===== src/rtl/seq_tx_pkg.sv =====
// Shared definitions for the serial pattern transmitter and the detector benches.
//   tx_state_t : transmitter FSM state, 2-bit encoding
//   PAT_110    : default pattern sent on the link
package seq_tx_pkg;

  typedef enum logic [1:0] {
    IDLE  = 2'd0,
    SHIFT = 2'd1,
    GAP   = 2'd2,
    DONE  = 2'd3
  } tx_state_t;

  localparam logic [2:0] PAT_110 = 3'b110;

endpackage


===== src/rtl/seq_pattern_tx.sv =====
// Serial pattern transmitter. On an accepted start it captures a PAT_W-bit pattern and a
// repeat count, then shifts the pattern out MSB-first (rep_cnt+1) times, optionally separated
// by GAP_CYC idle cycles, and finishes with a one-cycle done pulse. Registered Moore outputs.
//   clk        : rising-edge clock
//   reset_n    : asynchronous active-low reset
//   start      : transmit request, sampled only in IDLE
//   pattern    : pattern to send, captured on accepted start
//   rep_cnt    : extra repetitions (total sends = rep_cnt+1), captured on accepted start
//   abort      : synchronous abort of a frame in progress
//   dout       : serial data
//   dout_valid : dout carries a pattern bit
//   busy       : high in any state other than IDLE
//   done       : one-cycle pulse after the last bit of the last repetition
module seq_pattern_tx
  import seq_tx_pkg::*;
#(
  parameter int unsigned PAT_W   = 3,
  parameter int unsigned GAP_CYC = 1,
  parameter int unsigned REP_W   = 4
) (
  input  logic             clk,
  input  logic             reset_n,
  input  logic             start,
  input  logic [PAT_W-1:0] pattern,
  input  logic [REP_W-1:0] rep_cnt,
  input  logic             abort,
  output logic             dout,
  output logic             dout_valid,
  output logic             busy,
  output logic             done
);

  localparam int unsigned BitW = (PAT_W > 1) ? $clog2(PAT_W) : 1;
  localparam int unsigned GapW = (GAP_CYC > 0) ? $clog2(GAP_CYC + 1) : 1;

  localparam logic [BitW-1:0]  BitLast = BitW'(PAT_W - 1);
  localparam logic [BitW-1:0]  BitOne  = BitW'(1);
  localparam logic [GapW-1:0]  GapLoad = GapW'((GAP_CYC > 0) ? GAP_CYC - 1 : 0);
  localparam logic [GapW-1:0]  GapOne  = GapW'(1);
  localparam logic [REP_W-1:0] RepOne  = REP_W'(1);

  tx_state_t        state_q, state_d;
  logic [PAT_W-1:0] shreg_q, shreg_d;
  logic [PAT_W-1:0] pat_q, pat_d;
  logic [BitW-1:0]  bit_cnt_q, bit_cnt_d;
  logic [REP_W-1:0] reps_q, reps_d;
  logic [GapW-1:0]  gap_cnt_q, gap_cnt_d;

  always_comb begin
    state_d   = state_q;
    shreg_d   = shreg_q;
    pat_d     = pat_q;
    bit_cnt_d = bit_cnt_q;
    reps_d    = reps_q;
    gap_cnt_d = gap_cnt_q;

    if (abort && (state_q != IDLE)) begin
      state_d = IDLE;
    end else begin
      case (state_q)
        IDLE: begin
          if (start) begin
            state_d   = SHIFT;
            shreg_d   = pattern;
            pat_d     = pattern;
            bit_cnt_d = BitLast;
            reps_d    = rep_cnt;
          end
        end
        SHIFT: begin
          if (bit_cnt_q == '0) begin
            if (reps_q != '0) begin
              if (GAP_CYC > 0) begin
                state_d   = GAP;
                gap_cnt_d = GapLoad;
              end else begin
                // Back-to-back: reload from the captured copy without leaving SHIFT.
                shreg_d   = pat_q;
                reps_d    = reps_q - RepOne;
                bit_cnt_d = BitLast;
              end
            end else begin
              state_d = DONE;
            end
          end else begin
            shreg_d   = shreg_q << 1;
            bit_cnt_d = bit_cnt_q - BitOne;
          end
        end
        GAP: begin
          if (gap_cnt_q == '0) begin
            state_d   = SHIFT;
            shreg_d   = pat_q;
            reps_d    = reps_q - RepOne;
            bit_cnt_d = BitLast;
          end else begin
            gap_cnt_d = gap_cnt_q - GapOne;
          end
        end
        DONE: begin
          state_d = IDLE;
        end
        default: begin
          state_d = IDLE;
        end
      endcase
    end
  end

  // State and outputs; outputs are decoded from next-state registers so they stay Moore.
  always_ff @(posedge clk or negedge reset_n) begin
    if (!reset_n) begin
      state_q    <= IDLE;
      dout       <= 1'b0;
      dout_valid <= 1'b0;
      busy       <= 1'b0;
      done       <= 1'b0;
    end else begin
      state_q    <= state_d;
      dout       <= (state_d == SHIFT) & shreg_d[PAT_W-1];
      dout_valid <= (state_d == SHIFT);
      busy       <= (state_d != IDLE);
      done       <= (state_d == DONE);
    end
  end

  // Datapath: shift register, captured pattern copy and counters.
  always_ff @(posedge clk or negedge reset_n) begin
    if (!reset_n) begin
      shreg_q   <= '0;
      pat_q     <= '0;
      bit_cnt_q <= '0;
      reps_q    <= '0;
      gap_cnt_q <= '0;
    end else begin
      shreg_q   <= shreg_d;
      pat_q     <= pat_d;
      bit_cnt_q <= bit_cnt_d;
      reps_q    <= reps_d;
      gap_cnt_q <= gap_cnt_d;
    end
  end

endmodule

===== config.mk =====
export PLATFORM = asap7
export DESIGN_NAME = seq_pattern_tx
export DESIGN_NICKNAME = d
export VERILOG_FILES = /design/src/rtl/seq_tx_pkg.sv /design/src/rtl/seq_pattern_tx.sv
export SDC_FILE = /design/constraint.sdc
export NUM_CORES = 1
export LEC_CHECK = 0
export ABC_CLOCK_PERIOD_IN_PS = 790
export BUFFER_PORTS_ARGS = -buffer_cell BUFx2_ASAP7_75t_R
export CORE_MARGIN = 3
export CORE_UTILIZATION = 53
export CORNER = TC
export CTS_BUF_LIST = BUFx8_ASAP7_75t_R BUFx16f_ASAP7_75t_R
export CTS_CLUSTER_DIAMETER = 15
export CTS_CLUSTER_SIZE = 28
export DETAILED_ROUTE_END_ITERATION = 6
export PLACE_DENSITY = 0.82
export SETUP_SLACK_MARGIN = 5.0
export SLEW_MARGIN = 20
export SYNTH_ARGS = -nofsm -noshare
export SYNTH_HDL_FRONTEND = slang
export SYNTH_SLANG_ARGS = --single-unit
export TNS_END_PERCENT = 1

===== constraint.sdc =====
# times in ps, capacitances in fF
create_clock -name clk -period 790 [get_ports clk]
set_clock_uncertainty 15 [all_clocks]
set_input_delay 79 -clock clk [delete_from_list [all_inputs] [get_ports clk]]
set_output_delay 79 -clock clk [all_outputs]
set_load 2 [all_outputs]

===== asap7_excerpts/config.mk =====
# Some lines of asap7/config.mk
# A value set with ?= is a default, which the design's own settings replace.
export DONT_USE_CELLS          = *x1p*_ASAP7* *xp*_ASAP7*
export DONT_USE_CELLS          += SDF* ICG*
export IO_PLACER_H             ?= M4
export IO_PLACER_V             ?= M5
export MIN_ROUTING_LAYER       ?= M2
export MIN_CLK_ROUTING_LAYER   ?= M4
export MAX_ROUTING_LAYER       ?= M7

===== asap7_excerpts/tech.lef =====
# Some lines of asap7/lef/asap7_tech_1x_201209.lef
LAYER M1
  TYPE ROUTING ;
  DIRECTION VERTICAL ;
  PITCH 0.036 ;
  WIDTH 0.018 ;
END M1
LAYER M2
  TYPE ROUTING ;
  DIRECTION HORIZONTAL ;
  WIDTH 0.018 ;
  PITCH 0.045 0.036 ;
END M2
LAYER M3
  TYPE ROUTING ;
  DIRECTION VERTICAL ;
  PITCH 0.036 ;
  WIDTH 0.018 ;
END M3
LAYER M4
  TYPE ROUTING ;
  DIRECTION HORIZONTAL ;
  PITCH 0.048 ;
  WIDTH 0.024 ;
END M4
LAYER M5
  TYPE ROUTING ;
  DIRECTION VERTICAL ;
  PITCH 0.048 ;
  WIDTH 0.024 ;
END M5
LAYER M6
  TYPE ROUTING ;
  DIRECTION HORIZONTAL ;
  PITCH 0.064 ;
  WIDTH 0.032 ;
END M6
LAYER M7
  TYPE ROUTING ;
  DIRECTION VERTICAL ;
  PITCH 0.064 ;
  WIDTH 0.032 ;
  TYPE ROUTING ;
  DIRECTION VERTICAL ;
END M7
# Some lines of asap7/lef/asap7sc7p5t_28_R_1x_220121a.lef
SITE asap7sc7p5t
  CLASS CORE ;
  SIZE 0.054 BY 0.270 ;
END asap7sc7p5t

===== asap7_excerpts/setRC.tcl =====
# Some lines of asap7/setRC.tcl
# Resistance in kohm and capacitance in fF, per um of wire. Final timing uses extracted values instead.
set_layer_rc -layer M2 -resistance 4.62311E-02 -capacitance 1.84542E-01
set_layer_rc -layer M3 -resistance 3.63251E-02 -capacitance 1.53955E-01
set_layer_rc -layer M4 -resistance 2.03083E-02 -capacitance 1.89434E-01
set_layer_rc -layer M5 -resistance 1.93005E-02 -capacitance 1.71593E-01
set_layer_rc -layer M6 -resistance 1.18619E-02 -capacitance 1.76146E-01
set_layer_rc -layer M7 -resistance 1.25311E-02 -capacitance 1.47030E-01
set_wire_rc -signal -resistance 3.23151E-02 -capacitance 1.73323E-01
set_wire_rc -clock -resistance 5.13971E-02 -capacitance 1.44549E-01

===== asap7_excerpts/cells.lib =====
/* Excerpt of the cell library that the flow read, with its values unchanged. Cells: for some kinds
   of gate, the type with the most total area after synthesis of run 1. It also covers part of the
   worst setup path after layout of run 1. Delay tables are given for some arcs of that path.
   Further tables are examples, with their first few index points only. Units and nominal
   conditions, the same in each file, are given once. Everything else is left out. */
/* asap7/lib/NLDM/asap7sc7p5t_AO_RVT_TT_nldm_211120.lib.gz */
library (asap7sc7p5t_AO_RVT_TT_nldm_211120) {
  delay_model : table_lookup;
  capacitive_load_unit (1,ff);
  leakage_power_unit : "1pW";
  time_unit : "1ps";
  voltage_unit : "1V";
  nom_temperature : 25;
  nom_voltage : 0.7;
  operating_conditions (PVT_0P7V_25C) {
    process : 1;
    temperature : 25;
    voltage : 0.7;
  }
  power_lut_template (power_template_7x7_x1) {
    variable_1 : input_transition_time;
    variable_2 : total_output_net_capacitance;
  }
  cell (AO21x1_ASAP7_75t_R) {
    area : 0.08748;
    leakage_power () {
      value : 121.333;
    }
    pin (Y) {
      direction : output;
      function : "(A1 * A2) + (B)";
      internal_power () {
        related_pin : "B";
        when : "(!A1 * !A2)";
        rise_power (power_template_7x7_x1) {
          index_1 ("5, 10, 20");
          index_2 ("0.72, 1.44");
          values ( \
            "0.101072, 0.105126", \
            "0.096912, 0.100737", \
            "0.092836, 0.0960597" \
          );
        }
      }
    }
    pin (A1) {
      direction : input;
      capacitance : 0.556025;
    }
    pin (A2) {
      direction : input;
      capacitance : 0.57002;
    }
    pin (B) {
      direction : input;
      capacitance : 0.570737;
    }
  }
}
/* asap7/lib/NLDM/asap7sc7p5t_INVBUF_RVT_TT_nldm_220122.lib.gz */
library (asap7sc7p5t_INVBUF_RVT_TT_nldm_211120) {
  cell (INVx1_ASAP7_75t_R) {
    area : 0.04374;
    leakage_power () {
      value : 51.1588;
    }
    pin (Y) {
      direction : output;
      function : "!A";
    }
    pin (A) {
      direction : input;
      capacitance : 0.619928;
    }
  }
}
/* asap7/lib/NLDM/asap7sc7p5t_SEQ_RVT_TT_nldm_220123.lib */
library (asap7sc7p5t_SEQ_RVT_TT_nldm_220123) {
  lu_table_template (delay_template_7x7) {
    variable_1 : input_net_transition;
    variable_2 : total_output_net_capacitance;
  }
  power_lut_template (passive_power_template_7x1) {
    variable_1 : input_transition_time;
  }
  cell (DFFASRHQNx1_ASAP7_75t_R) {
    area : 0.37908;
    leakage_power () {
      value : 288.555;
    }
    pin (QN) {
      direction : output;
      function : "IQN";
      timing () {
        related_pin : "CLK";
        timing_sense : non_unate;
        timing_type : rising_edge;
        cell_rise (delay_template_7x7) {
          index_1 ("5, 10, 20, 40, 80, 160, 320");
          index_2 ("0.72, 1.44, 2.88, 5.76, 11.52, 23.04, 46.08");
          values ( \
            "51.286, 56.4726, 65.0016, 79.1087, 103.387, 149.391, 240.437", \
            "53.0107, 58.1956, 66.7304, 80.8384, 105.117, 151.12, 242.151", \
            "56.3661, 61.5683, 70.0939, 84.197, 108.496, 154.343, 245.679", \
            "61.9452, 67.1315, 75.668, 89.7751, 114.05, 160.054, 251.087", \
            "69.8395, 75.034, 83.5705, 97.6775, 121.97, 167.944, 259.157", \
            "80.5917, 85.7686, 94.3048, 108.414, 132.658, 178.637, 269.669", \
            "94.6007, 99.7828, 108.309, 122.414, 146.703, 192.672, 283.54" \
          );
        }
      }
    }
    pin (CLK) {
      direction : input;
      capacitance : 0.462899;
      internal_power () {
        when : "(!D * !RESETN * !SETN * !QN)";
        rise_power (passive_power_template_7x1) {
          index_1 ("5, 10, 20");
          values ( \
            "0.267014, 0.264108, 0.259228" \
          );
        }
      }
    }
    pin (D) {
      direction : input;
      capacitance : 0.561679;
    }
    pin (RESETN) {
      direction : input;
      capacitance : 0.73979;
    }
    pin (SETN) {
      direction : input;
      capacitance : 1.07945;
    }
    ff (IQN,IQNN) {
      clear : "!SETN";
      clocked_on : "CLK";
      next_state : "!D";
      preset : "!RESETN";
    }
  }
}
/* asap7/lib/NLDM/asap7sc7p5t_SIMPLE_RVT_TT_nldm_211120.lib.gz */
library (asap7sc7p5t_SIMPLE_RVT_TT_nldm_211120) {
  lu_table_template (delay_template_7x7_x1) {
    variable_1 : input_net_transition;
    variable_2 : total_output_net_capacitance;
  }
  cell (AND3x1_ASAP7_75t_R) {
    area : 0.08748;
    pin (Y) {
      direction : output;
      function : "(A * B * C)";
      timing () {
        related_pin : "C";
        timing_sense : positive_unate;
        timing_type : combinational;
        cell_rise (delay_template_7x7_x1) {
          index_1 ("5, 10, 20, 40, 80, 160, 320");
          index_2 ("0.72, 1.44, 2.88, 5.76, 11.52, 23.04, 46.08");
          values ( \
            "23.3016, 27.0503, 33.5195, 45.324, 68.1895, 113.614, 204.341", \
            "24.2844, 28.0267, 34.4878, 46.3021, 69.1707, 114.61, 205.326", \
            "26.0358, 29.7683, 36.2138, 48.0218, 70.8849, 116.319, 207.043", \
            "28.9377, 32.7618, 39.3041, 51.1692, 74.0579, 119.489, 210.214", \
            "33.3822, 37.2865, 43.9505, 56.0574, 79.0223, 124.483, 215.224", \
            "39.6781, 43.7865, 50.6245, 62.7533, 85.8418, 131.498, 222.377", \
            "48.1156, 52.6303, 59.9047, 72.4038, 95.6326, 141.312, 232.267" \
          );
        }
      }
    }
    pin (A) {
      direction : input;
      capacitance : 0.589755;
    }
    pin (B) {
      direction : input;
      capacitance : 0.553015;
    }
    pin (C) {
      direction : input;
      capacitance : 0.55229;
    }
  }
  cell (NAND2x1_ASAP7_75t_R) {
    area : 0.08748;
    leakage_power () {
      value : 91.2355;
    }
    pin (Y) {
      direction : output;
      function : "(!A) + (!B)";
    }
    pin (A) {
      direction : input;
      capacitance : 0.990183;
    }
    pin (B) {
      direction : input;
      capacitance : 0.990331;
    }
  }
  cell (OR2x2_ASAP7_75t_R) {
    area : 0.08748;
    pin (Y) {
      direction : output;
      function : "(A) + (B)";
      timing () {
        related_pin : "A";
        timing_sense : positive_unate;
        timing_type : combinational;
        cell_rise (delay_template_7x7_x1) {
          index_1 ("5, 10, 20, 40, 80, 160, 320");
          index_2 ("1.44, 2.88, 5.76, 11.52, 23.04, 46.08, 92.16");
          values ( \
            "18.6901, 22.0981, 28.1946, 39.828, 62.7458, 108.406, 199.599", \
            "20.4722, 23.8963, 29.9956, 41.6585, 64.5177, 110.19, 201.386", \
            "23.8738, 27.2537, 33.3505, 44.9818, 67.9109, 113.58, 204.769", \
            "29.8404, 33.2585, 39.3659, 51.0192, 73.9424, 119.623, 210.833", \
            "38.0545, 41.5903, 47.7519, 59.4375, 82.4002, 128.119, 219.318", \
            "49.3226, 53.1537, 59.5114, 71.1667, 94.0914, 140.148, 231.045", \
            "64.564, 68.8534, 75.5982, 87.3846, 110.06, 155.715, 246.854" \
          );
        }
      }
    }
    pin (A) {
      direction : input;
      capacitance : 0.506717;
    }
    pin (B) {
      direction : input;
      capacitance : 0.520764;
    }
  }
}

; ---- Word-level counts from Yosys, hierarchy flattened
; Cells that the tools add are included.
[word_totals]
out_inout_bits = 4
register_bits = 19
[classes]
n_eq_ne = 10
add_sub_neg = 3
n_reduce_logical = 13
n_bitwise = 2
mux = 22
[op_table]
columns = operator, count
row1 = $mux 2, 7
row2 = $mux 3, 4
row3 = $ne 2x2->1 const B, 5
row4 = $pmux 3 s3, 1
row5 = $mux 4, 2
row6 = $pmux 2 s4, 1
row7 = $pmux 4 s2, 1
row8 = $reduce_and 4->1, 2
row9 = $reduce_bool 2->1, 4
row10 = $eq 2x2->1 const B, 3
row11 = $pmux 2 s3, 1
row12 = $reduce_and 5->1, 1
row13 = $eq 2x1->1 const B, 2
row14 = $logic_not 2->1, 2
row15 = $mux 1, 4
row16 = $reduce_bool 4->1, 1
row17 = $sub 4x1->4 const B, 1
row18 = $reduce_and 3->1, 1
row19 = $reduce_bool 3->1, 1
row20 = $pmux 1 s2, 1
row21 = $sub 2x1->2 const B, 1
row22 = $and 1x1->1, 1
row23 = $logic_and 1x1->1, 1
row24 = $not 1->1, 1
row25 = $sub 1x1->1 const B, 1

; ---- Depth between registers and ports, before layout
; Gate-level depths: netlist of run 1.
[logic_depth]
depth_word = 7
depth_mapped = 8
mapped_depth_nobuf = 4

; ---- Worst setup path before layout of run 1
; Ideal clock, no wire load.
[synth_timing]
kind = register -> register
start = reg state_q[1]
end = reg bit_cnt_q[0]
stages_incl_launch_ff = 9
path_buffers = 4
t_required_ps = 746.9
setup_slack_ps = 526.7
period_less_slack_ps = 263.3
t_arrival_ps = 220.2
setup_time_ps = 28.1
path_cell_list = DFFASRHQNx1 BUFx6f AND3x1 BUFx6f AO21x1 BUFx6f OR2x2 BUFx6f OAI21x1
[synth_via]
elab_chain_cells = 4
elab_cells_between_ends = 12
classes_between = eq/ne (5) / mux (1) / bitwise (1) / reduce/logical (5)
[synth_lines]
columns = item, line
row1 = start: declaration, seq_pattern_tx.sv:42  ; tx_state_t state_q, state_d;
row2 = start signal: assignment, seq_pattern_tx.sv:119  ; state_q <= state_d;
row3 = branches (longest 4 deep; another with $reduce_and 5->1), n/a
row4 = end signal: assignment, seq_pattern_tx.sv:138  ; bit_cnt_q <= bit_cnt_d;
row5 = end: declaration, seq_pattern_tx.sv:45  ; logic [BitW-1:0] bit_cnt_q, bit_cnt_d;
; Several ways; the timed one is not identified.
; A chain may end at the register's enable or synchronous reset.

; ---- Worst setup path in the final report of run 1
[layout_timing]
start = reg state_q[0]
end = reg state_q[0]
[layout_via]
elab_chain_cells = 3
elab_cells_between_ends = 11
classes_between = eq/ne (3) / mux (5) / reduce/logical (3)
[layout_lines]
columns = item, line
row1 = "$eq 2x2->1, or another cell as far along", seq_pattern_tx.sv:60  ; case (state_q)
row2 = $pmux 2 s4 or $logic_and 1x1->1 (tied branches), "seq_pattern_tx.sv:60, seq_pattern_tx.sv:57"
row3 = $mux 2 *, seq_pattern_tx.sv:57  ; if (abort && (state_q != IDLE)) begin
row4 = via state_d[0], seq_pattern_tx.sv:42
; Mark *: on every way through the listed nets, which the timed path passes. The rest lies on a longest branch.

; ---- Use of the excerpt's cells after synthesis of run 1
[synth_cells_by_type]
columns = cell, count, area_um2
row1 = DFFASRHQNx1, 17, 6.444
row2 = AO21x1, 9, 0.787
row3 = INVx1, 16, 0.700
row4 = NAND2x1, 8, 0.700
row5 = AND3x1, 4, 0.350
row6 = OR2x2, 2, 0.175
row7 = other types (19), 39, 4.418
row8 = all cells, 95, 13.574

; ---- Worst setup path after layout of run 1, arc by arc
; Loads are pin plus wire capacitance. Wire resistance can move a delay away from a plain table lookup.
[layout_launch]
kind = register -> register
launch_clk_at_ps = 43.3
[layout_arcs]
columns = cell, pins, edge_in_out, wire_delay_in_ps, input_slew_ps, fanout, output_load_fF, arc_delay_ps, t_out_ps
row1 = DFFASRHQNx1, CLK->QN, rise->rise, 0.0, 13.2, 12, 9.06, 95.4, 138.7
row2 = AND3x1, C->Y, rise->rise, 0.5, 94.6, 8, 7.58, 64.2, 203.5
row3 = AO21x1, B->Y, rise->rise, 0.4, 74.9, 8, 7.61, 55.2, 259.1
row4 = OR2x2, A->Y, rise->rise, 0.8, 73.9, 6, 4.73, 44.2, 304.1
row5 = OR2x2, A->Y, rise->rise, 0.2, 26.9, 1, 0.63, 24.0, 328.3
[layout_path_end]
t_arrival_ps = 328.3
t_required_ps = 803.0
setup_slack_ps = 474.6

==> results.md, run 1 <==
Power and ir drop:
- The total design power is 0.119 mW.
- The net switching power figure is 0.0446 mW.
- The combinational fraction of design power is 0.385.
- Of the total power, the clock network draws 0.177.
- For this design the static power due to leakage is 9.72 nW.
- The share of total power dissipated in sequential elements is 0.438.
- The internal power of the cells is 0.0747 mW.
- VDD sags by at most 2.85 mV.
- The proportion of total power due to net switching is 0.374.
- The ratio of total power to cell area is 7370 nW/um2.

Finish:
- Summing all multi-input logic gate instances after layout gives 5.73 um2.
- The number of nets in the finished design is 136.
- The count of placed standard cells in the final layout, fillers left out is 158.
- The area added between synthesis and finish is 19.3%.
- The antenna diode count is 0.
- Counting the fill cells in the layout gives 134.
- For this run, the share of the core covered by cells in the final layout is 0.703.
- In the final layout, flip-flops and latches occupy 6.44 um2.
- In the final layout, the share of cells above drive strength 1 is 0.226.
- The design area is 16.2 um2.

Clocking:
- The setup fix buffers added after clock tree synthesis is 0.
- The clock tree root buffer cell is BUFx8_ASAP7_75t_R.
- TritonCTS built the clock tree.
- The number of instances resized during post-cts repair is 0.
- The CTS H-tree depth is 1.
- The later pin in the worst-skew pair is clocked with a latency of 44 ps.
- Counting every sink on the clock net gives 17.
- The clock passes through at most 2 buffers.
- For this design, the CTS-stage hold fixing added 0 buffers.
- The number of buffers created by CTS is 3.
- Clock-pin slew was measured on the worst setup and hold paths at 14 ps.

Logic synthesis:
- Of the synthesized area, sequential elements account for 0.475.
- In the synthesized netlist, the number of instances is 95.
- The distinct cell type count of the synthesized netlist is 25.
- For this run, the number of Yosys warnings is 1.
- For this run, the leading register cell type out of synthesis is DFFASRHQNx1_ASAP7_75t_R.
- The most numerous cell in the Yosys netlist is DFFASRHQNx1_ASAP7_75t_R.
- Sorting the synthesized cells by area gives the leading types as DFFASRHQNx1_ASAP7_75t_R 47%, AO21x1_ASAP7_75t_R 5.8%, INVx1_ASAP7_75t_R 5.2%.
- The mapped netlist covers 13.6 um2.
- The largest total area in the synthesized netlist belongs to DFFASRHQNx1_ASAP7_75t_R.
- The share of Yosys cell area claimed by the top area cell type is 0.475.
- After synthesis, the share of flip-flops with an asynchronous set or reset is 1.00.
- The synthesized design contains 17 register bits.
- By count the netlist is led by 17 x DFFASRHQNx1_ASAP7_75t_R, 16 x INVx1_ASAP7_75t_R, 9 x AO21x1_ASAP7_75t_R, 8 x NAND2x1_ASAP7_75t_R, 5 x OAI21x1_ASAP7_75t_R.
- The average instance in the mapped netlist occupies 0.143 um2.

GRT:
- In the global route stage, overall resource usage came out at 0.0253.
- Entering global routing, the biggest net connects 18 pins.
- The first global-routing pass estimated 401 um of wire.
- The via count of the first global-routing pass came to 870.
- The total overflow left after global routing is 0.

Setup path:
- Together, buffers and inverters on the worst path number 0.
- Walking the worst path, the cells encountered are AND3x1 > AO21x1 > OR2x2 > OR2x2.
- The depth of the worst register-to-register path is 4.
- The most repeated library cell on the critical path is OR2x2_ASAP7_75t_R.
- The element type at the critical path start is a flop.
- The critical path is of the flop to flop type.
- The worst stage delay on the critical path is 95 ps.
- The slowest stage of the critical path is the DFFASRHQNx1_ASAP7_75t_R cell.
- Data on the critical path is required at its endpoint by 803 ps.
- In this run the critical register-to-register path is launched from state_q[0].
- Grouping stages by cell kind, the critical path spends the most delay in simple AND/OR/NAND/NOR gates.
- In this run the worst path has a maximum fanout of 12.
- STA classifies the critical path endpoint as a flop.
- The instance count on the critical path is 4.
- Tracing the worst setup path back leads to its startpoint at state_q[0].
- The critical path data arrival time is 328 ps.

Status:
- The run finished with clean final reports.

Die:
- Measured along the x axis, the die boundary spans 11.1 um.
- The overall die area is 122 um2.
- During I/O placement, the number of pins put on the boundary was 15.
- The initial cell density of the core is 0.589.
- The core footprint is 23.1 um2.
- The height of the die is 11.1 um.
- The row count is 17.

Placed design:
- The total placed instance area is 15.6 um2.
- The pre-CTS setup slack is 478 ps.
- The placed wire-length estimate is 198 um.
- Port buffering added 14 buffers.
- The congestion estimate from routability-driven global placement came to 0.492.
- After detailed placement, the design holds a cell count of 154.

Timing:
- The max-slew violation count is 0.
- Setup violations remaining at the end of the flow were counted as 0.
- The tightest slew margin relative to the limit is 0.704.
- Once routing completed, OpenROAD measured the worst setup slack at 475 ps.
- At the pin with the least slew margin, the transition time is 94.6 ps.
- The post-route clock period utilization is 0.399.
- Setup repair after global routing left no endpoint under its margin.
- The clock period minus worst slack is 315 ps.
- Based on the critical path, the design can be clocked at up to 3.17 GHz.
- The total count of hold-check failures in the final report was 0.
- Final hold analysis gives a worst-case slack of 27.6 ps.
- Adding up every negative setup slack in the final design gives 0 ps.

Routing:
- The detailed-route via count is 945.
- The average via count per standard cell is 5.98.
- The first routing iteration left 21 violations.
- The residual DRC count is 0.
- The post-detailed-route count of antenna-violating nets is 0.
- The pre-antenna-repair detailed-routing pass consisted of 2 iterations.
- Dividing the detail-routed wire length by the instance count gives 1.58 um.
- After detailed routing, the total wire length is 249 um.

Job:
- Max-cap violations in this run came to 0.

Hold path:
- The path class of the lowest-slack min-delay path is primary input to async pin.
[power groups by stage]
stage / sequential [mW] / combinational [mW] / clock [mW]
3_3_place_gp: 0.0523 / 0.0453 / 0
2_1_floorplan: 0.0487 / 0.0478 / 0
4_1_cts: 0.0522 / 0.0463 / 0.0214
5_1_grt: 0.0529 / 0.0488 / 0.0222
6_report: 0.0522 / 0.0460 / 0.0211
3_5_place_dp: 0.0527 / 0.0459 / 0
[flip-flops by register name (all words and copies together), names as in the netlist]
register / count
bit_cnt_q: 2
busy: 1
done: 1
dout: 1
dout_valid: 1
pat_q: 3
reps_q: 4
shreg_q: 2
state_q: 2
[placed cells by master (no fill, tap or decap), drive strengths merged]
cell type and n:
NAND2 8, AND3 4, INV 17, OA33 1
OR4 1, AND4 4, OA21 1, DFFASRHQN 17
OR3 4, AO32 1, OR5 1, AO22 2
AOI22 2, OA211 2, NOR2 1, AND2 4
OAI21 5, OR2 2, BUF 17, NOR3 2
AO21 9, AOI21 2, TIEHI 17
[layer usage]
metal | wire, um | up-vias | GRT usage
M7 | 0 | - | 0
M6 | 0 | 0 | 0
M5 | 12 | 0 | 0.0115
M4 | 26 | 11 | 0.0127
M3 | 116 | 55 | 0.0467
M2 | 93 | 517 | 0.0533
M1 | - | 362 | -
[worst paths after layout]
kind	end	slack, ps
worst max-delay path	state_q[0]	475
worst min-delay path	pat_q[2]	28
worst max register to register	state_q[0]	475
worst min register to register	pat_q[1]	42
max in group asynchronous	reps_q[0]	716
min in group clk	pat_q[1]	42
[cells by family (layout without fill, tap and decap cells)]
kind of cell	Yosys count	in the layout	share of synthesized area
other	1	17	0.00322
AOI/OAI and AO/OA	25	25	0.203
DFF	17	17	0.475
buffers and inverters	21	34	0.0999
and+or+nand+nor	31	31	0.219
[final cells by class]
cell class	instances	area share
flip-flops and latches	17	0.398
repair buffers	14	0.0630
tie cells	17	0.0459
clock buffers	3	0.0324
inverters	16	0.0432
clock inverters	1	0.00270
well taps	34	0.0612
multi-input cells	56	0.354
(Power assumes the default switching activity.)
==> inputs of run 2 (changes only) <==
ABC_AREA = 1   (was not set)
ABC_CLOCK_PERIOD_IN_PS = 310   (was 790)
PLACE_DENSITY = 0.81   (was 0.82)
clock period = 310 ps   (was 790 ps; I/O delays follow)
==> run 2 against run 1 <==
- final area increased by 22%
- critical path depth increased by 1
- register-to-register slack got worse by 440 ps
- sequential cell count unchanged
- combinational power increased to 4.5 times the previous value
- largest power group is now combinational logic
==> results.md, run 2 <==
Logic synthesis:
- The number of warnings printed during yosys synthesis was 1 (unchanged).
- The cell type with the largest total area after synthesis is DFFASRHQNx1_ASAP7_75t_R (unchanged).
- The mean instance size in the synthesized netlist was 0.145 um2 (was 0.143 um2).
- The number of flip-flops and latches in the synthesized netlist is 17 (unchanged).
- The cell area after synthesis is 16.6 um2 (was 13.6 um2).
- Largest cells by area after synthesis: DFFASRHQNx1_ASAP7_75t_R 39%, OAI21x1_ASAP7_75t_R 9.1%, AOI21x1_ASAP7_75t_R 7.0% (was DFFASRHQNx1_ASAP7_75t_R 47%, AO21x1_ASAP7_75t_R 5.8%, INVx1_ASAP7_75t_R 5.2%).
- The share of synthesized registers carrying an async set or reset came to 1.00 (unchanged).
- Most numerous cell types in the synthesized netlist: 17 x DFFASRHQNx1_ASAP7_75t_R, 17 x INVx1_ASAP7_75t_R, 13 x OAI21x1_ASAP7_75t_R, 11 x NAND2x1_ASAP7_75t_R (was 17 x DFFASRHQNx1_ASAP7_75t_R, 16 x INVx1_ASAP7_75t_R, 9 x AO21x1_ASAP7_75t_R, 8 x NAND2x1_ASAP7_75t_R, 5 x OAI21x1_ASAP7_75t_R).
- The distinct cell type count of the synthesized netlist is 24 (was 25).
- The register area share after synthesis was 0.388 (was 0.475).
- The share of Yosys cell area claimed by the top area cell type is 0.388 (was 0.475).
- The predominant post-synthesis flop cell is DFFASRHQNx1_ASAP7_75t_R (unchanged).
- The number of standard cells after synthesis was 115 (was 95).

Timing:
- The tightest slew margin relative to the limit is 0.650 (was 0.704).
- The total count of hold-check failures in the final report was 0 (unchanged).
- The post-route clock period utilization is 0.875 (was 0.399).
- RSZ-0062 raised after global routing: no (unchanged).
- The smallest setup slack after layout is 38.7 ps (was 475 ps).
- The max-slew violation count came to 0 (unchanged).
- The slew at the pin closest to its max-slew limit is 112 ps (was 94.6 ps).
- The number of setup violations in the final report was 0 (unchanged).
- The clock period minus worst slack came to 271 ps (was 315 ps).
- The setup total negative slack came to 0 ps (unchanged).
- The maximum frequency from static timing analysis is 3.69 GHz (was 3.17 GHz).

Setup path:
- The reg-to-reg setup timing slack is 39 ps (was 475 ps).
- The launch instance of the worst register-to-register path was state_q[0] (unchanged).
- The worst stage delay on the critical path is 102 ps (was 95 ps).
- The depth of the worst register-to-register path was 5 (was 4).
- The total buffers and inverters traversed by the critical path was 1 (was 0).
- The largest fanout of any net on the critical path is 7 (was 12).
- The terminus of the critical flop-to-flop path was bit_cnt_q[0] (was state_q[0]).
- Crit-path cells: NAND3x2 > NAND2x2 > NAND2x2 > INVx6 > OAI21x1 (was AND3x1 > AO21x1 > OR2x2 > OR2x2).
- The element type at the critical path start was a flop (unchanged).
- The type of the worst setup path is flop to flop (unchanged).
- The capturing element type of the critical path is a flop (unchanged).
- The standard cell with the maximum stage delay on the critical path is DFFASRHQNx1_ASAP7_75t_R (unchanged).
- The cell family with the largest share of critical-path delay is simple AND/OR/NAND/NOR gates (unchanged).
- The required arrival time at the worst endpoint came to 319 ps (was 803 ps).
- The critical path data arrival time is 281 ps (was 328 ps).
- The most repeated library cell on the critical path is NAND2x2_ASAP7_75t_R (was OR2x2_ASAP7_75t_R).

Finish:
- The design area was 19.7 um2 (was 16.2 um2).
- The flip-flop count of the largest register after layout is 4 (unchanged).
- The area added between synthesis and finish was 18.7% (was 19.3%).
- The final core area utilization is 0.691 (was 0.703).
- The count of placed standard cells in the final layout, fillers left out came to 189 (was 158).
- Largest registers: reps_q (4), pat_q (3) (unchanged).
- Most frequent cells in the layout: 18 x INVx1_ASAP7_75t_R, 18 x BUFx2_ASAP7_75t_R, 17 x DFFASRHQNx1_ASAP7_75t_R, 17 x TIEHIx1_ASAP7_75t_R, 13 x OAI21x1_ASAP7_75t_R (was 17 x INVx1_ASAP7_75t_R, 17 x DFFASRHQNx1_ASAP7_75t_R, 17 x TIEHIx1_ASAP7_75t_R, 14 x BUFx2_ASAP7_75t_R, 9 x AO21x1_ASAP7_75t_R).
- The number of nets in the finished design is 163 (was 136).
- The largest register by flop count is reps_q (unchanged).
- The fraction of final layout cells with drive strength greater than 1 came to 0.285 (was 0.226).
- The antenna diode count is 0 (unchanged).

Clocking:
- The TritonCTS clock tree was done (unchanged).
- The clock tree root buffer cell is BUFx8_ASAP7_75t_R (unchanged).
- The number of instances resized during post-cts repair is 0 (unchanged).
- The CTS H-tree depth is 1 (unchanged).
- The CTS clock-pin slew for the worst setup and hold paths is 14 ps (about the same).
- The buffer levels on the longest clock path is 2 (unchanged).
- The number of buffers created by CTS was 3 (unchanged).
- The clock sink count is 17 (unchanged).
- The clock insertion delay at the later pin of the skew report is 44 ps (about the same).

Placed design:
- The placed wire-length estimate came to 249 um (was 198 um).
- The number of placed instances, taps included is 181 (was 154).
- The pre-CTS setup slack is 36.5 ps (was 478 ps).
- The port buffer count was 14 (unchanged).
- The total placed instance area is 18.9 um2 (was 15.6 um2).
- The routability congestion estimate was 0.479 (was 0.492).

GRT:
- The total global-route track usage is 0.0283 (was 0.0253).
- The first-pass GRT wire length is 507 um (was 401 um).
- The via count of the first global-routing pass is 1098 (was 870).
- The maximum number of pins on one net before global-route repair is 18 (unchanged).
- The total overflow reported by the global router is 0 (unchanged).

Hold path:
- The startpoint of the tightest hold check path is abort.
- The worst-case hold path end point is dout.
- The path class of the lowest-slack min-delay path is primary input to flop (was primary input to async pin).
- The worst hold path passes through 3 cells.

Routing:
- The total wire length after detailed routing came to 299 um (was 249 um).
- The number of iterations in the first detailed-routing pass is 2 (unchanged).
- The detailed-routing wirelength on M2 is 101 um (was 93 um).
- The post-detailed-route count of antenna-violating nets is 0 (unchanged).
- The M3 routed wirelength is 151 um (was 116 um).
- The detailed-route via count was 1068 (was 945).
- The residual DRC count came to 0 (unchanged).
- The post-detailed-route wirelength per cell was 1.58 um (about the same).
- The average via count per standard cell is 5.65 (was 5.98).
- The routed length on M4 is 26 um (unchanged).
- The number of DRC violations after detailed-routing iteration 0 came to 30 (was 21).

Die:
- The row count is 19 (was 17).
- The height of the die is 11.6 um (was 11.1 um).
- The I/O pin count is 15 (unchanged).
- The core footprint came to 28.5 um2 (was 23.1 um2).
- The initial cell density of the core is 0.583 (was 0.589).
- The overall die area came to 135 um2 (was 122 um2).
- The die width is 11.6 um (was 11.1 um).

Power and ir drop:
- The maximum resistive drop on vdd is 10.4 mV (was 2.85 mV).
- The ratio of total power to cell area is 20100 nW/um2 (was 7370 nW/um2).
- The standby leakage power was 12.3 nW (was 9.72 nW).

Job:
- The count of maximum capacitance violations was 0 (unchanged).

Status:
- Status: complete, no violations (unchanged).
## run 2: worst max path at each step
stage                    start           end  slack (ps)  cells after the start
floorplan           state_q[0]     reps_q[3]          78                      6
global placement    state_q[0]  bit_cnt_q[0]          42                      5
detailed placement  state_q[0]  bit_cnt_q[0]          36                      5
CTS                 state_q[0]     reps_q[3]          40                      6
global route        state_q[0]     reps_q[3]          30                      6
finish              state_q[0]  bit_cnt_q[0]          39                      5
## run 2: kinds of logic (layout without fill, tap and decap cells)
group / Yosys count / after routing / synth area share
compound gates: 32 / 32 / 0.218
flops: 17 / 17 / 0.388
other cells: 1 / 17 / 0.00263
simple gates: 39 / 39 / 0.267
buf+inv: 24 / 44 / 0.105
xor+xnor: 2 / 2 / 0.0193
## run 2: stage by stage
step           hold WS, ps  power [mW]
6_report              8.61       0.396
5_1_grt               9.43       0.413
4_1_cts               7.65       0.398
3_5_place_dp          28.4       0.343
3_3_place_gp          27.1       0.337
2_1_floorplan        -5.16       0.328
## run 2: timing repair
item                       CTS  global route
hold buffers                 4             0
setup buffers                0             0
setup endpoints to repair    0             0
hold endpoints to repair    21             0
## run 2: report_power, final
group / internal, mW / leakage, nW / total (mW) / switching, mW
Combinational: 0.0792 / 8.70 / 0.205 / 0.126
Sequential: 0.104 / 2.83 / 0.136 / 0.0321
Clock: 0.0335 / 0.742 / 0.0551 / 0.0216
Total: 0.216 / 12.3 / 0.396 / 0.180
## run 2: area by class of cell
cell class | instances | area (um2)
flip-flops and latches | 17 | 6.44
fillers | 150 | 8.81
multi-input cells | 73 | 8.38
tie cells | 17 | 0.744
repair buffers | 19 | 1.40
inverters | 21 | 1.08
clock buffers | 3 | 0.525
well taps | 38 | 1.11
clock inverters | 1 | 0.0437
## run 2: worst register-to-register path: stages (launching register included)
cell                     delay, ps
DFFASRHQNx1_ASAP7_75t_R        102
NAND3x2_ASAP7_75t_R             57
NAND2x2_ASAP7_75t_R             23
NAND2x2_ASAP7_75t_R             29
INVx6_ASAP7_75t_R               13
OAI21x1_ASAP7_75t_R             13
## run 2: routing by layer
metal  vias to the layer above  share of wire  GRT usage
M7                           -              0          0
M6                           0              0          0
M5                           0          0.067     0.0142
M4                          13          0.087     0.0111
M3                          55           0.51     0.0571
M2                         585           0.34     0.0556
M1                         415              -          -
==> inputs of run 3 (changes only) <==
ABC_AREA = not set   (was 1)
CAP_MARGIN = 0   (was not set)
CORE_MARGIN = 1   (was 3)
PLACE_DENSITY = 0.82   (was 0.81)
==> run 3 against run 2 <==
- sequential share of layout area rose by 5.9 points
- non-clock buffer count rose by 1
- first-iteration DRC count fell by 47%
- via count fell by 12%
- sequential cell count did not move
- clock power fell by 2%
- register-to-register slack barely moved
- highest routed layer unchanged
- global-route usage rose by 3.0 points
==> results.md, run 3 (synthesis gave the netlist of run 1 again) <==
Status:
- Status: complete, no violations (unchanged).

Finish:
- The antenna diode count is 0 (unchanged).
- The library cell used most frequently in the layout, excluding fill and tap cells, is BUFx2_ASAP7_75t_R.
- The flip-flop count of the largest register after layout is 4 (unchanged).
- The largest register by flop count was reps_q (unchanged).
- The design area is 16.7 um2 (was 19.7 um2).
- The number of nets in the finished design is 142 (was 163).
- The area added between synthesis and finish is 23.2% (was 18.7%).
- Most frequent cells in the layout: 18 x BUFx2_ASAP7_75t_R, 17 x INVx1_ASAP7_75t_R, 17 x DFFASRHQNx1_ASAP7_75t_R, 17 x TIEHIx1_ASAP7_75t_R, 9 x AO21x1_ASAP7_75t_R (was 18 x INVx1_ASAP7_75t_R, 18 x BUFx2_ASAP7_75t_R, 17 x DFFASRHQNx1_ASAP7_75t_R, 17 x TIEHIx1_ASAP7_75t_R, 13 x OAI21x1_ASAP7_75t_R).
- The fraction of final layout cells with drive strength greater than 1 was 0.262 (was 0.285).
- Largest registers: reps_q (4), pat_q (3) (unchanged).

Setup path:
- The type of the worst setup path is flop to flop (unchanged).
- The reg-to-reg setup timing slack is 38 ps (was 39 ps).
- The largest fanout of any net on the critical path came to 8 (was 7).
- Crit-path cells: AND3x1 > AO21x1 > OR2x2 > OR2x2 (was NAND3x2 > NAND2x2 > NAND2x2 > INVx6 > OAI21x1).
- The cell family with the largest share of critical-path delay is simple AND/OR/NAND/NOR gates (unchanged).
- The origin of the worst setup path is state_q[1] (was state_q[0]).
- The worst stage delay on the critical path is 85 ps (was 102 ps).
- The launch instance of the worst register-to-register path was state_q[1] (was state_q[0]).
- The standard cell with the maximum stage delay on the critical path is DFFASRHQNx1_ASAP7_75t_R (unchanged).
- The critical path data arrival time is 284 ps (was 281 ps).
- The total buffers and inverters traversed by the critical path is 0 (was 1).
- The element type at the critical path start is a flop (unchanged).
- The required arrival time at the worst endpoint was 323 ps (was 319 ps).
- The capturing element type of the critical path is a flop (unchanged).
- The most repeated library cell on the critical path is OR2x2_ASAP7_75t_R (was NAND2x2_ASAP7_75t_R).

Die:
- The row count is 18 (was 19).
- The overall die area came to 49.8 um2 (was 135 um2).
- The height of the die is 7.06 um (was 11.6 um).
- The core footprint is 24.4 um2 (was 28.5 um2).
- The I/O pin count is 15 (unchanged).
- The initial cell density of the core is 0.556 (was 0.583).
- The die width is 7.06 um (was 11.6 um).

GRT:
- The first-pass GRT wire length was 376 um (was 507 um).
- The via count of the first global-routing pass is 940 (was 1098).
- The total global-route track usage is 0.0582 (was 0.0283).
- The maximum number of pins on one net before global-route repair is 18 (unchanged).
- The total overflow reported by the global router came to 0 (unchanged).

Hold path:
- The startpoint of the tightest hold check path was abort (unchanged).
- The path class of the lowest-slack min-delay path was primary input to flop (unchanged).

Placed design:
- The pre-CTS setup slack is 40.9 ps (was 36.5 ps).
- The port buffer count is 14 (unchanged).
- The total placed instance area is 15.9 um2 (was 18.9 um2).
- The placed wire-length estimate is 162 um (was 249 um).
- The routability congestion estimate is 0.482 (was 0.479).

Power and ir drop:
- The standby leakage power is 10.2 nW (was 12.3 nW).
- The total design power is 0.309 mW (was 0.396 mW).
- The maximum resistive drop on vdd is 7.23 mV (was 10.4 mV).
- The ratio of total power to cell area is 18400 nW/um2 (was 20100 nW/um2).

Timing:
- The hold slack is 4.86 ps (was 8.61 ps).
- The clock period minus worst slack is 272 ps (was 271 ps).
- The tightest slew margin relative to the limit is 0.763 (was 0.650).
- The max-slew violation count was 0 (unchanged).
- RSZ-0062 raised after global routing: no (unchanged).
- The slew at the pin closest to its max-slew limit is 75.7 ps (was 112 ps).
- The post-route clock period utilization is 0.876 (was 0.875).
- The smallest setup slack after layout is 38.5 ps (was 38.7 ps).
- The number of setup violations in the final report is 0 (unchanged).
- The total count of hold-check failures in the final report is 0 (unchanged).
- The maximum frequency from static timing analysis is 3.68 GHz (was 3.69 GHz).
- The setup total negative slack is 0 ps (unchanged).

Routing:
- The number of iterations in the first detailed-routing pass was 2 (unchanged).
- The detailed-routing wirelength on M2 is 79 um (was 101 um).
- The routed length on M4 is 16 um (was 26 um).
- The M3 routed wirelength is 105 um (was 151 um).
- The average via count per standard cell is 5.69 (was 5.65).
- The highest metal layer with signal wires was M5 (unchanged).
- The detailed-route via count is 945 (was 1068).
- The post-detailed-route wirelength per cell came to 1.27 um (was 1.58 um).
- The number of DRC violations after detailed-routing iteration 0 came to 16 (was 30).
- The total wire length after detailed routing is 210 um (was 299 um).
- The post-detailed-route count of antenna-violating nets is 0 (unchanged).
- The residual DRC count is 0 (unchanged).

Clocking:
- The TritonCTS clock tree is done (unchanged).
- The clock insertion delay at the later pin of the skew report is 44 ps (about the same).
- The clock tree root buffer cell was BUFx8_ASAP7_75t_R (unchanged).
- The buffer levels on the longest clock path is 2 (unchanged).
- The number of instances resized during post-cts repair was 0 (unchanged).
- The CTS H-tree depth came to 1 (unchanged).
- The count of hold-fix buffers inserted at cts is 4 (unchanged).
- The number of buffers created by CTS was 3 (unchanged).
- The setup fix buffers added after clock tree synthesis is 0 (unchanged).
- The clock sink count is 17 (unchanged).
- The CTS clock-pin slew for the worst setup and hold paths was 13 ps (was 14 ps).

Job:
- The count of maximum capacitance violations came to 0 (unchanged).
run 3: changes by cell type in the layout (fill, tap and decap cells not counted), moves of 4 or more:
cell	delta
NOR2x1_ASAP7_75t_R	-9
OAI21x1_ASAP7_75t_R	-8
AO21x1_ASAP7_75t_R	+5
AOI21x1_ASAP7_75t_R	-8
NAND2x2_ASAP7_75t_R	-4
run 3: final cells by class:
cell class	instances	area (um2)
tie cells	17	0.744
multi-input cells	56	5.73
well taps	36	1.05
flip-flops and latches	17	6.44
clock buffers	3	0.525
inverters	16	0.700
repair buffers	20	1.49
clock inverters	1	0.0437
fillers	139	7.68
run 3: power breakdown:
group          internal, mW  switching [mW]  total [mW]
Combinational        0.0590          0.0680       0.127
Sequential            0.102          0.0250       0.127
Clock                0.0335          0.0207      0.0542
Total                 0.195           0.114       0.309
run 3: per-layer routing:
layer | vias to the layer above | track usage
M2 | 515 | 0.125
M5 | 0 | 0.0230
M3 | 45 | 0.115
M1 | 374 | -
M7 | - | 0
M4 | 11 | 0.0225
M6 | 0 | 0
run 3: worst paths after layout:
| path | endpoint | cells after the start |
|---|---|---|
| setup reg to reg | state_q[0] | 4 |
| min in group asynchronous | bit_cnt_q[0] | 3 |
| setup / recovery | state_q[0] | 4 |
| hold / removal | dout | 3 |
| hold reg to reg | pat_q[1] | 1 |
| max in group asynchronous | reps_q[2] | 3 |
run 3: per-stage QoR:
| stage | instances | util |
|---|---|---|
| after floorplan | 111 | - |
| after global placement | 158 | 0.650 |
| after detailed placement | 158 | 0.650 |
| after CTS | 166 | 0.685 |
| after global routing | 166 | 0.685 |
| final | 166 | 0.685 |
run 3: tightest hold or removal path, delay by kind of cell:
kind                   cells  cell delay [ps]
AO/OA/AOI/OAI              1               20
buffers and inverters      1               18
AND/OR/NAND/NOR            1                8
